**src/rtl/calc_seq_param.sv**
```systemverilog
// Switch/button calculator: two W-bit operands, add/sub/mul and a W-cycle restoring divide, with overflow and divide-by-zero flags.
// Buttons are 2-FF synchronised and act on release; CALC_DEBOUNCE_EN adds a DEB_CYCLES debouncer. Events arriving while busy are dropped.
module calc_seq_param #(
  parameter int W          = 16,
  parameter int DEB_CYCLES = 1000000
) (
  input  logic         CLK100MHZ,
  input  logic         rst,
  input  logic [W-1:0] sw,
  input  logic         btnC,
  input  logic         btnL,
  input  logic         btnR,
  input  logic         btnD,
  input  logic         btnU,
  output logic [W-1:0] LED,
  output logic         ovf,
  output logic         err,
  output logic         busy
);

  localparam int CW = $clog2(W);

  typedef enum logic [2:0] {ENTER_A, ENTER_B, READY, DIV, SHOW} state_t;

  // Button vector order doubles as priority: bit 4 (C) wins over bit 0 (L).
  logic [4:0] w_btn;
  logic [4:0] r_sync1, r_sync2, r_lvl_d;
  logic [4:0] w_lvl, w_evt;

  assign w_btn = {btnC, btnU, btnD, btnR, btnL};

  always_ff @(posedge CLK100MHZ or posedge rst) begin
    if (rst) begin
      r_sync1 <= '0;
      r_sync2 <= '0;
      r_lvl_d <= '0;
    end else begin
      r_sync1 <= w_btn;
      r_sync2 <= r_sync1;
      r_lvl_d <= w_lvl;
    end
  end

`ifdef CALC_DEBOUNCE_EN
  localparam int DCW = $clog2(DEB_CYCLES + 1);

  logic [4:0]     r_deb;
  logic [DCW-1:0] r_dcnt [5];

  always_ff @(posedge CLK100MHZ or posedge rst) begin
    if (rst) begin
      r_deb <= '0;
      for (int i = 0; i < 5; i++) r_dcnt[i] <= '0;
    end else begin
      for (int i = 0; i < 5; i++) begin
        if (r_sync2[i] != r_deb[i]) begin
          if (r_dcnt[i] == DCW'(DEB_CYCLES - 1)) begin
            r_deb[i]  <= r_sync2[i];
            r_dcnt[i] <= '0;
          end else begin
            r_dcnt[i] <= r_dcnt[i] + DCW'(1);
          end
        end else begin
          r_dcnt[i] <= '0;
        end
      end
    end
  end

  assign w_lvl = r_deb;
`else
  assign w_lvl = r_sync2;
  // DEB_CYCLES has no role without the debouncer.
  if (DEB_CYCLES < 1) begin : g_deb_cycles_unused
  end
`endif

  assign w_evt = r_lvl_d & ~w_lvl;

  state_t         r_state, w_state;
  logic [W-1:0]   r_n1, r_n2, r_led, r_rem, r_quo;
  logic [W-1:0]   w_n1, w_n2, w_led, w_rem, w_quo;
  logic           r_ovf, r_err, r_busy, w_ovf, w_err, w_busy;
  logic [CW-1:0]  r_cnt, w_cnt;

  logic [W:0]     w_sum, w_part, w_diff;
  logic [W-1:0]   w_sub, w_rem_step, w_quo_step;
  logic [2*W-1:0] w_prod;
  logic           w_ge;

  assign w_sum  = {1'b0, r_n1} + {1'b0, r_n2};
  assign w_sub  = r_n1 - r_n2;
  assign w_prod = (2*W)'(r_n1) * (2*W)'(r_n2);

  // Restoring step: shift the next dividend bit into the remainder, subtract if it fits.
  assign w_part     = {r_rem, r_quo[W-1]};
  assign w_ge       = w_part >= {1'b0, r_n2};
  assign w_diff     = w_part - {1'b0, r_n2};
  assign w_rem_step = w_ge ? w_diff[W-1:0] : w_part[W-1:0];
  assign w_quo_step = {r_quo[W-2:0], w_ge};

  always_ff @(posedge CLK100MHZ or posedge rst) begin
    if (rst) begin
      r_state <= ENTER_A;
      r_n1    <= '0;
      r_n2    <= '0;
      r_led   <= '0;
      r_ovf   <= 1'b0;
      r_err   <= 1'b0;
      r_busy  <= 1'b0;
      r_rem   <= '0;
      r_quo   <= '0;
      r_cnt   <= '0;
    end else begin
      r_state <= w_state;
      r_n1    <= w_n1;
      r_n2    <= w_n2;
      r_led   <= w_led;
      r_ovf   <= w_ovf;
      r_err   <= w_err;
      r_busy  <= w_busy;
      r_rem   <= w_rem;
      r_quo   <= w_quo;
      r_cnt   <= w_cnt;
    end
  end

  always_comb begin
    w_state = r_state;
    w_n1    = r_n1;
    w_n2    = r_n2;
    w_led   = r_led;
    w_ovf   = r_ovf;
    w_err   = r_err;
    w_busy  = r_busy;
    w_rem   = r_rem;
    w_quo   = r_quo;
    w_cnt   = r_cnt;
    case (r_state)
      ENTER_A: begin
        if (w_evt[4]) begin
          w_n1    = sw;
          w_led   = sw;
          w_err   = 1'b0;
          w_ovf   = 1'b0;
          w_state = ENTER_B;
        end
      end
      ENTER_B: begin
        if (w_evt[4]) begin
          w_n2    = sw;
          w_led   = sw;
          w_state = READY;
        end
      end
      READY, SHOW: begin
        if (w_evt[4]) begin
          w_n1    = sw;
          w_led   = sw;
          w_err   = 1'b0;
          w_ovf   = 1'b0;
          w_state = ENTER_B;
        end else if (w_evt[3]) begin
          w_ovf = 1'b0;
          if (r_n2 == '0) begin
            w_led   = '1;
            w_err   = 1'b1;
            w_state = ENTER_A;
          end else begin
            w_busy  = 1'b1;
            w_rem   = '0;
            w_quo   = r_n1;
            w_cnt   = '0;
            w_state = DIV;
          end
        end else if (w_evt[2]) begin
          w_led   = w_prod[W-1:0];
          w_ovf   = |w_prod[2*W-1:W];
          w_state = SHOW;
        end else if (w_evt[1]) begin
          w_led   = w_sub;
          w_ovf   = r_n1 < r_n2;
          w_state = SHOW;
        end else if (w_evt[0]) begin
          w_led   = w_sum[W-1:0];
          w_ovf   = w_sum[W];
          w_state = SHOW;
        end
      end
      DIV: begin
        w_rem = w_rem_step;
        w_quo = w_quo_step;
        w_cnt = r_cnt + CW'(1);
        if (r_cnt == CW'(W - 1)) begin
          w_led   = w_quo_step;
          w_busy  = 1'b0;
          w_state = SHOW;
        end
      end
      default: w_state = ENTER_A;
    endcase
  end

  assign LED  = r_led;
  assign ovf  = r_ovf;
  assign err  = r_err;
  assign busy = r_busy;

endmodule

```
**config.mk**
```make
export PLATFORM = ihp-sg13g2
export DESIGN_NAME = calc_seq_param
export DESIGN_NICKNAME = d
export VERILOG_FILES = /design/src/rtl/calc_seq_param.sv
export SDC_FILE = /design/constraint.sdc
export NUM_CORES = 1
export LEC_CHECK = 0
export BUFFER_PORTS_ARGS = -buffer_cell sg13g2_buf_1
export CORE_MARGIN = 20
export CORE_UTILIZATION = 49
export CTS_CLUSTER_SIZE = 6
export DETAILED_ROUTE_END_ITERATION = 8
export PLACE_DENSITY = 0.6
export REMOVE_ABC_BUFFERS = 1
export SYNTH_ARGS = -nofsm -noshare
export SYNTH_HDL_FRONTEND = slang
export SYNTH_SLANG_ARGS = --single-unit
```
**constraint.sdc**
```tcl
create_clock -name CLK100MHZ -period 5.9 [get_ports CLK100MHZ]
set_input_delay 0.59 -clock CLK100MHZ [delete_from_list [all_inputs] [get_ports CLK100MHZ]]
set_output_delay 0.59 -clock CLK100MHZ [all_outputs]
set_load 0.03 [all_outputs]
```
==> results of run 1 <==
-- layout make-up --
class | count | area [µm²]
multi-input cells | 2514 | 25900
fillers | 4469 | 36500
clock buffers | 17 | 749
inverters | 90 | 492
flip-flops and latches | 105 | 5140
repair buffers | 272 | 1970
clock inverters | 7 | 38.1
-- metal layers --
layer | part of all wire, % | global-route usage (%) | up-vias
Metal1 | - | - | 10200
Metal2 | 51 | 25.6 | 9184
Metal3 | 44 | 16.4 | 639
Metal4 | 4.8 | 0.294 | 0
Metal5 | 0 | 0 | -
-- synthesized netlist by cell type, drive strengths merged --
| master | n | area, µm² |
|---|---|---|
| nor4 | 29 | 348 |
| buf | 338 | 3600 |
| nand2 | 454 | 3310 |
| a221oi | 54 | 784 |
| or2 | 72 | 653 |
| a22oi | 85 | 922 |
| nor2 | 220 | 1600 |
| inv | 90 | 492 |
| dfrbpq | 105 | 5140 |
| nor3 | 53 | 481 |
| or4 | 6 | 87.1 |
| a21oi | 207 | 1900 |
| and3 | 37 | 470 |
| xnor2 | 349 | 5070 |
| nand3b | 18 | 229 |
| a21o | 64 | 813 |
| nand2b | 70 | 635 |
| mux2 | 54 | 980 |
| nor2b | 48 | 435 |
| o21ai | 322 | 2920 |
| and2 | 80 | 726 |
| nand3 | 78 | 708 |
| nand4 | 65 | 708 |
| or3 | 26 | 332 |
| and4 | 15 | 218 |
| xor2 | 108 | 1570 |
-- kinds of logic (layout without fill, tap and decap cells) --
kind of cell	count (synthesis)	after routing	share of synthesized area, %
buffers and inverters	428	386	11.6
xor gates and xnor gates	457	457	18.9
DFF	105	105	14.6
AOI/OAI and AO/OA	732	732	20.9
muxes	54	54	2.79
and+or+nand+nor	1271	1271	31.1
-- per-stage QoR --
step | instances | instance area (µm²)
finish | 3005 | 34300
global route | 3005 | 34300
global placement | 2981 | 33500
detailed placement | 2981 | 33500
floorplan | 2709 | 31500
CTS | 3005 | 34300
-- state kept, by name, indices dropped and copies added, names as in the netlist, 3 cells and up --
register	count
LED	16
r_n1	16
r_n2	16
r_quo	16
r_rem	16
r_lvl_d	5
r_sync1	5
r_sync2	5
r_cnt	4
r_state	3
-- critical path, delay by kind of cell (launching register included) --
kind,cells,cell delay [ns]
xor+xnor,3,0.49
compound gates,8,1.21
simple gates,10,1.54
flops,1,0.25
buf+inv,5,0.97
-- worst min path at each step --
stage	start	to
final	r_sync1[3]$_DFF_PP0_	r_sync2[3]$_DFF_PP0_
after global routing	r_sync1[3]$_DFF_PP0_	r_sync2[3]$_DFF_PP0_
after CTS	r_sync1[3]$_DFF_PP0_	r_sync2[3]$_DFF_PP0_
after detailed placement	r_sync1[1]$_DFF_PP0_	r_sync2[1]$_DFF_PP0_
after global placement	r_sync1[0]$_DFF_PP0_	r_sync2[0]$_DFF_PP0_
after floorplan	r_sync1[0]$_DFF_PP0_	r_sync2[0]$_DFF_PP0_
==> flow_metrics.env, run 1 <==
export IMPL_outcome="finished, violations left"
export IMPL_violations="fanout limit"
export IMPL_path_common_cell="buf_1"
export IMPL_viasPerCell=6.66
export IMPL_clock_latency_ns=0.31
export IMPL_rsz0062_at_grt="false"
export IMPL_rows=70
export IMPL_holdWs_ns=0.199
export IMPL_relSlewSlack_pct=76.3
export IMPL_diodes=0
export IMPL_wl_per_cell_um=25.5
export IMPL_post_route_period_util_pct=78.4
export IMPL_grt_max_degree=17
export IMPL_fp_dieW_um=308
export IMPL_report_final_setup_viol=0
export IMPL_critPathMaxFanout=8
export IMPL_grt_pass1_wl_mm=120
export IMPL_rr_startpoint="r_n1[2]$_DFFE_PP0P_"
export IMPL_arrival_ns=4.78
export IMPL_cts_tree="built"
export IMPL_post_route_util_pct=48.5
export IMPL_core_region_area_um2=70700
export IMPL_die_h_um=308
export IMPL_cp_start_kind="flip-flop"
export IMPL_worst_slack_ns=1.27
export IMPL_min_period_ns=4.63
export IMPL_mostFrequentLayoutCell="nand2_1"
export IMPL_slowest_delay_ns=0.28
export IMPL_avgSynthCellArea_um2=11.5
export IMPL_hp_class="reg2reg"
export IMPL_clkSlewWorstSetupHoldPaths_ns=0.03
export IMPL_syn_inst=3047
export IMPL_crit_type="reg2reg"
export IMPL_post_cts_resized=0
export IMPL_route_vias_total=20000
export IMPL_cp_startpoint="r_n1[2]$_DFFE_PP0P_"
export IMPL_place_congestion=0.514
export IMPL_port_buffers=41
export IMPL_drv_cap=0
export IMPL_postCtsSetupBuffers=0
export IMPL_dieArea_um2=94700
export IMPL_dpl_worst_slack_ns=1.40
export IMPL_grt_usage_pct=10.3
export IMPL_taps=0
export IMPL_r2r_end="ovf$_DFFE_PP0P_"
export IMPL_antenna_found_initial=0
export IMPL_grt_pass1_vias=18900
export IMPL_crit_slowest_cell="o21ai_1"
export IMPL_cts_buffers=17
export IMPL_drive_gt1_share_pct=1.03
export IMPL_ant_nets=0
export IMPL_synth_ff_latch_count=105
export IMPL_netlist_area_um2=35100
export IMPL_clock_skew_ns=0.0205
export IMPL_initial_core_util_pct=49.7
export IMPL_ys_seq_area_share_pct=14.6
export IMPL_yosysUniqueCellTypes=35
export IMPL_clock_path_buffers=2
export IMPL_end_kind="flip-flop"
export IMPL_wirelength_metal2_mm=39.1
export IMPL_drtPass1Iterations=5
export IMPL_drt_initial_drc_count=1236
export IMPL_ff2ff_setup_slack_ns=1.27
export IMPL_yosys_warnings=1
export IMPL_grt_overflow_total=0
export IMPL_place_hpwl_mm=64.1
export IMPL_tightest_slew_ns=0.595
export IMPL_worstRegToRegCells=26
export IMPL_min_path_cells=0
export IMPL_dr_wl_metal4_mm=3.64
export IMPL_layout_common_cells="nand2_1, xnor2_1, o21ai_1"
export IMPL_route_metal3_wl_mm=33.7
export IMPL_report_final_slew_viol_count=0
export IMPL_drv_fanout=1
export IMPL_cts_sinks=105
export IMPL_holdBufCountCts=0
export IMPL_fin_nets=3023
export IMPL_drc_errors=0
export IMPL_hold_viol=0
export IMPL_clock_fmax_mhz=216
export IMPL_htree_num_levels=4
export IMPL_worstSetupEndpoint="ovf$_DFFE_PP0P_"
export IMPL_cts_root_buf="buf_8"
export IMPL_ios=42
export IMPL_area_growth_pct=-2.39
export IMPL_crit_required_ns=6.06
export IMPL_routed_wl_mm=76.5
export IMPL_setup_tns_ns=0
Power of run 1 is left out: the tool's default activity adds up to more than one toggle a clock period on the data nets, which glitch-free logic cannot reach.
==> run 2, diff against run 1 <==
- clock period: 5.9 -> 4.4 ns (I/O delays scaled with it)
==> run 2 against run 1 <==
  * The flow still finishes with violations (fanout limit)
  * Sequential share of layout area decreased by 0.34 points
  * Critical path depth up 3
  * Critical path type unchanged
  * Clock skew down 0.011 ns
==> flow_metrics.env, run 2 (synthesis results as in run 1) <==
export IMPL_dr_wl_metal4_mm=4.34
export IMPL_cts_tree="built"
export IMPL_place_hpwl_mm=65.3
export IMPL_finalNonFillerCells=3101
export IMPL_mostFrequentLayoutCell="nand2_1"
export IMPL_cp_startpoint="r_n2[6]$_DFFE_PP0P_"
export IMPL_area_growth_pct=-0.0775
export IMPL_grt_usage_pct=10.6
export IMPL_post_route_period_util_pct=92.4
export IMPL_fp_dieW_um=308
export IMPL_diodes=0
export IMPL_drt_initial_drc_count=1284
export IMPL_slowest_delay_ns=0.27
export IMPL_taps=0
export IMPL_core_region_area_um2=70700
export IMPL_min_path_cells=0
export IMPL_report_final_slew_viol_count=0
export IMPL_setup_tns_ns=0
export IMPL_post_route_util_pct=49.6
export IMPL_ios=42
export IMPL_tightest_slew_ns=0.622
export IMPL_violations="fanout limit"
export IMPL_relSlewSlack_pct=75.2
export IMPL_holdBufCountCts=0
export IMPL_wl_per_cell_um=25.3
export IMPL_route_metal3_wl_mm=33.7
export IMPL_report_final_setup_viol=0
export IMPL_min_period_ns=4.07
export IMPL_cts_buffers=17
export IMPL_place_inst=3011
export IMPL_die_h_um=308
export IMPL_end_kind="flip-flop"
export IMPL_cp_start_kind="flip-flop"
export IMPL_clock_skew_ns=0.00916
export IMPL_rows=70
export IMPL_worstRegToRegCells=29
export IMPL_crit_required_ns=4.57
export IMPL_htree_num_levels=4
export IMPL_crit_slowest_cell="dfrbpq_1"
export IMPL_drv_fanout=1
export IMPL_clock_fmax_mhz=246
export IMPL_cts_root_buf="buf_8"
export IMPL_viasPerCell=6.64
export IMPL_drv_cap=0
export IMPL_grt_max_degree=17
export IMPL_drtPass1Iterations=5
export IMPL_clock_latency_ns=0.30
export IMPL_initial_core_util_pct=49.7
export IMPL_port_buffers=41
export IMPL_drc_errors=0
export IMPL_r2r_end="ovf$_DFFE_PP0P_"
export IMPL_outcome="finished, violations left"
export IMPL_drive_gt1_share_pct=2.42
export IMPL_ant_nets=0
export IMPL_clkSlewWorstSetupHoldPaths_ns=0.03
export IMPL_critPathMaxFanout=8
export IMPL_rr_startpoint="r_n2[6]$_DFFE_PP0P_"
export IMPL_routed_wl_mm=78.4
export IMPL_worstSetupEndpoint="ovf$_DFFE_PP0P_"
export IMPL_cts_sinks=105
export IMPL_dpl_cell_area_um2=33800
export IMPL_arrival_ns=4.24
export IMPL_ff2ff_setup_slack_ns=0.33
export IMPL_final_area_um2=35100
export IMPL_hold_viol=0
export IMPL_hp_class="reg2reg"
export IMPL_grt_pass1_vias=19200
export IMPL_wirelength_metal2_mm=40.4
export IMPL_route_vias_total=20600
export IMPL_fin_nets=3119
export IMPL_place_congestion=0.525
export IMPL_antenna_found_initial=1
export IMPL_layout_common_cells="nand2_1, xnor2_1, buf_1"
export IMPL_grt_pass1_wl_mm=122
export IMPL_crit_type="reg2reg"
export IMPL_grt_overflow_total=0
export IMPL_dieArea_um2=94700
export IMPL_clock_path_buffers=2
-- run 2: critical path, delay by kind of cell, from the launching register on --
family                    cells  cell delay, ns
buffers and inverters         7            0.89
AOI/OAI and AO/OA             9            1.06
DFF                           1            0.27
xor gates and xnor gates      4            0.62
and+or+nand+nor               9            1.13
-- run 2: metal layers --
metal | vias to the layer above | part of all wire [%] | track usage [%]
Metal2 | 9472 | 52 | 26.5
Metal5 | - | 0.019 | 0
Metal4 | 8 | 5.5 | 0.353
Metal1 | 10400 | - | -
Metal3 | 684 | 43 | 16.5
-- run 2: how the worst min path moves through the flow --
stage	slack, ns	endpoint	startpoint
CTS	0.20	r_sync2[4]$_DFF_PP0_	r_sync1[4]$_DFF_PP0_
global placement	0.19	r_sync2[0]$_DFF_PP0_	r_sync1[0]$_DFF_PP0_
finish	0.20	r_sync2[4]$_DFF_PP0_	r_sync1[4]$_DFF_PP0_
floorplan	0.18	r_sync2[0]$_DFF_PP0_	r_sync1[0]$_DFF_PP0_
detailed placement	0.19	r_sync2[2]$_DFF_PP0_	r_sync1[2]$_DFF_PP0_
global route	0.19	r_sync1[3]$_DFF_PP0_	btnU
-- run 2: cell type report --
cell class / count / area [µm²]
clock buffers: 17 / 749
repair buffers: 368 / 2760
inverters: 90 / 492
clock inverters: 7 / 38.1
fillers: 4487 / 35600
flip-flops and latches: 105 / 5150
multi-input cells: 2514 / 25900
-- run 2: through the flow --
step                      setup slack [ns]  hold slack [ns]
after floorplan                      0.606            0.184
final                                0.333            0.196
after detailed placement             0.174            0.188
after global routing              -0.00645            0.187
after global placement               0.392            0.186
after CTS                            0.173            0.199
-- run 2: timing repair --
item                       4_1_cts  5_1_grt
setup endpoints to repair        0        1
resized for setup                0       11
setup buffers                    0       66
Power of run 2 is left out for the same reason.
==> run 3, diff against run 2 <==
- ABC_AREA: not set -> 1
- PLACE_DENSITY: 0.6 -> 0.61
==> run 3 against run 2 <==
  * The flow still finishes with violations (fanout limit)
  * Wire length down 23%
  * Synthesized area down 19%
  * Final cell count down 12%
  * Worst hold slack worse by 0.0027 ns
  * Register-to-register slack about the same
  * Non-clock buffer count down 148
  * Critical endpoint unchanged
==> flow_metrics.env, run 3 <==
export IMPL_outcome="finished, violations left"
export IMPL_violations="fanout limit"
export IMPL_end_kind="flip-flop"
export IMPL_multi_input_area_um2=20000
export IMPL_place_inst=2682
export IMPL_cts_sinks=105
export IMPL_finalNonFillerCells=2733
export IMPL_report_final_setup_viol=0
export IMPL_setup_tns_ns=0
export IMPL_dieArea_um2=78900
export IMPL_relSlewSlack_pct=84.4
export IMPL_grt_usage_pct=9.82
export IMPL_clock_path_buffers=2
export IMPL_ant_nets=0
export IMPL_rr_startpoint="r_n1[4]$_DFFE_PP0P_"
export IMPL_synth_top_area_share_pct=18.1
export IMPL_port_buffers=41
export IMPL_wl_per_cell_um=22.0
export IMPL_crit_required_ns=4.58
export IMPL_fin_nets=2751
export IMPL_cpLargestDelayFamily="simple AND/OR/NAND/NOR gates"
export IMPL_crit_type="reg2reg"
export IMPL_clock_latency_ns=0.31
export IMPL_clock_skew_ns=0.0173
export IMPL_fill_cells=3581
export IMPL_mostFrequentLayoutCell="nand2_1"
export IMPL_worstRegToRegCells=36
export IMPL_netlist_top_cells_count="nand2_1, inv_1, nor2_1"
export IMPL_register_area_um2=5160
export IMPL_taps=0
export IMPL_grt_pass1_wl_mm=94.3
export IMPL_avgSynthCellArea_um2=10.9
export IMPL_ys_seq_area_share_pct=18.1
export IMPL_r2r_end="ovf$_DFFE_PP0P_"
export IMPL_cp_startpoint="r_n1[4]$_DFFE_PP0P_"
export IMPL_yosysUniqueCellTypes=35
export IMPL_yosys_warnings=1
export IMPL_netlist_area_um2=28400
export IMPL_hold_viol=0
export IMPL_grt_overflow_total=0
export IMPL_ys_top_cells_by_area="dfrbpq_1, nand2_1, xnor2_1"
export IMPL_slowest_delay_ns=0.25
export IMPL_cts_tree="built"
export IMPL_min_period_ns=4.05
export IMPL_route_vias_total=16000
export IMPL_area_growth_pct=4.04
export IMPL_tightest_slew_ns=0.391
export IMPL_yosysMostFrequentCell="nand2_1"
export IMPL_viasPerCell=5.84
export IMPL_holdBufCountCts=0
export IMPL_core_region_area_um2=57300
export IMPL_layout_common_cells="nand2_1, inv_1, nor2_1"
export IMPL_place_hpwl_mm=51.5
export IMPL_drtPass1Iterations=5
export IMPL_cts_root_buf="buf_8"
export IMPL_htree_num_levels=4
export IMPL_drc_errors=0
export IMPL_worstSetupEndpoint="ovf$_DFFE_PP0P_"
export IMPL_cp_start_kind="flip-flop"
export IMPL_crit_slowest_cell="dfrbpq_2"
export IMPL_critPathMaxFanout=8
export IMPL_syn_inst=2610
export IMPL_diodes=0
export IMPL_place_congestion=0.509
export IMPL_drive_gt1_share_pct=5.89
export IMPL_grt_pass1_vias=15400
export IMPL_grt_max_degree=17
export IMPL_ios=42
export IMPL_ff2ff_setup_slack_ns=0.35
export IMPL_synth_ff_latch_count=105
export IMPL_synth_top_area_cell="dfrbpq_1"
export IMPL_crit_buf_inv=2
export IMPL_post_route_period_util_pct=92.1
export IMPL_hp_class="reg2reg"
export IMPL_path_depth=36
export IMPL_drv_cap=0
export IMPL_drt_initial_drc_count=819
export IMPL_routed_wl_mm=60.1
export IMPL_cts_buffers=17
export IMPL_drv_fanout=1
export IMPL_die_h_um=281
export IMPL_antenna_found_initial=0
export IMPL_synthFlopType="dfrbpq_1"
export IMPL_clkSlewWorstSetupHoldPaths_ns=0.03
export IMPL_holdWs_ns=0.193
export IMPL_rows=63
export IMPL_initial_core_util_pct=49.6
export IMPL_fp_dieW_um=281
export IMPL_report_final_slew_viol_count=0
export IMPL_arrival_ns=4.24
export IMPL_clock_fmax_mhz=247
[run 3: layout make-up]
| cell class | count | share of cell area (%) |
|---|---|---|
| multi-input combinational | 2040 | 67.6 |
| clock buffer | 17 | 2.53 |
| clock inverter | 7 | 0.129 |
| timing repair buffer | 220 | 5.90 |
| inverter | 344 | 6.36 |
| sequential | 105 | 17.5 |
[run 3: worst min-delay path by stage]
stage / slack (ns) / cells past startpoint / start / endpoint
floorplan: 0.18 / 0 / r_sync1[0]$_DFF_PP0_ / r_sync2[0]$_DFF_PP0_
global route: 0.17 / 1 / btnD / r_sync1[2]$_DFF_PP0_
detailed placement: 0.19 / 0 / r_sync1[2]$_DFF_PP0_ / r_sync2[2]$_DFF_PP0_
global placement: 0.19 / 0 / r_sync1[1]$_DFF_PP0_ / r_sync2[1]$_DFF_PP0_
CTS: 0.18 / 1 / btnD / r_sync1[2]$_DFF_PP0_
finish: 0.19 / 0 / r_sync1[2]$_DFF_PP0_ / r_sync2[2]$_DFF_PP0_
[run 3: routing by layer]
| metal | up-vias | GRT usage (%) | wire length (µm) |
|---|---|---|---|
| Metal1 | 8454 | - | - |
| Metal2 | 7096 | 24.0 | 31100 |
| Metal3 | 407 | 16.0 | 26500 |
| Metal4 | 6 | 0.147 | 2470 |
| Metal5 | - | 0 | 19 |
[run 3: repair_timing]
action | in CTS | in global routing
setup buffers | 0 | 27
resized for setup | 0 | 43
endpoints found under the setup margin | 0 | 1
[run 3: per-stage QoR]
| stage | setup slack [ns] | utilization [%] | instance area (µm²) |
|---|---|---|---|
| after global placement | 0.309 | 49.7 | 28500 |
| final | 0.347 | 51.6 | 29600 |
| after floorplan | 0.855 | - | 27000 |
| after global routing | -0.0227 | 51.6 | 29600 |
| after detailed placement | 0.115 | 49.7 | 28500 |
| after CTS | 0.0730 | 51.1 | 29200 |
[run 3: logic make-up (layout without fill, tap and decap cells)]
family / count (synthesis) / count (layout) / synth area share, %
buffers and inverters: 465 / 588 / 11.7
and+or+nand+nor: 1164 / 1164 / 33.1
DFF: 105 / 105 / 18.1
xor gates and xnor gates: 421 / 421 / 21.5
muxes: 2 / 2 / 0.128
AOI/OAI and AO/OA: 453 / 453 / 15.5
Power of run 3 is left out for the same reason.
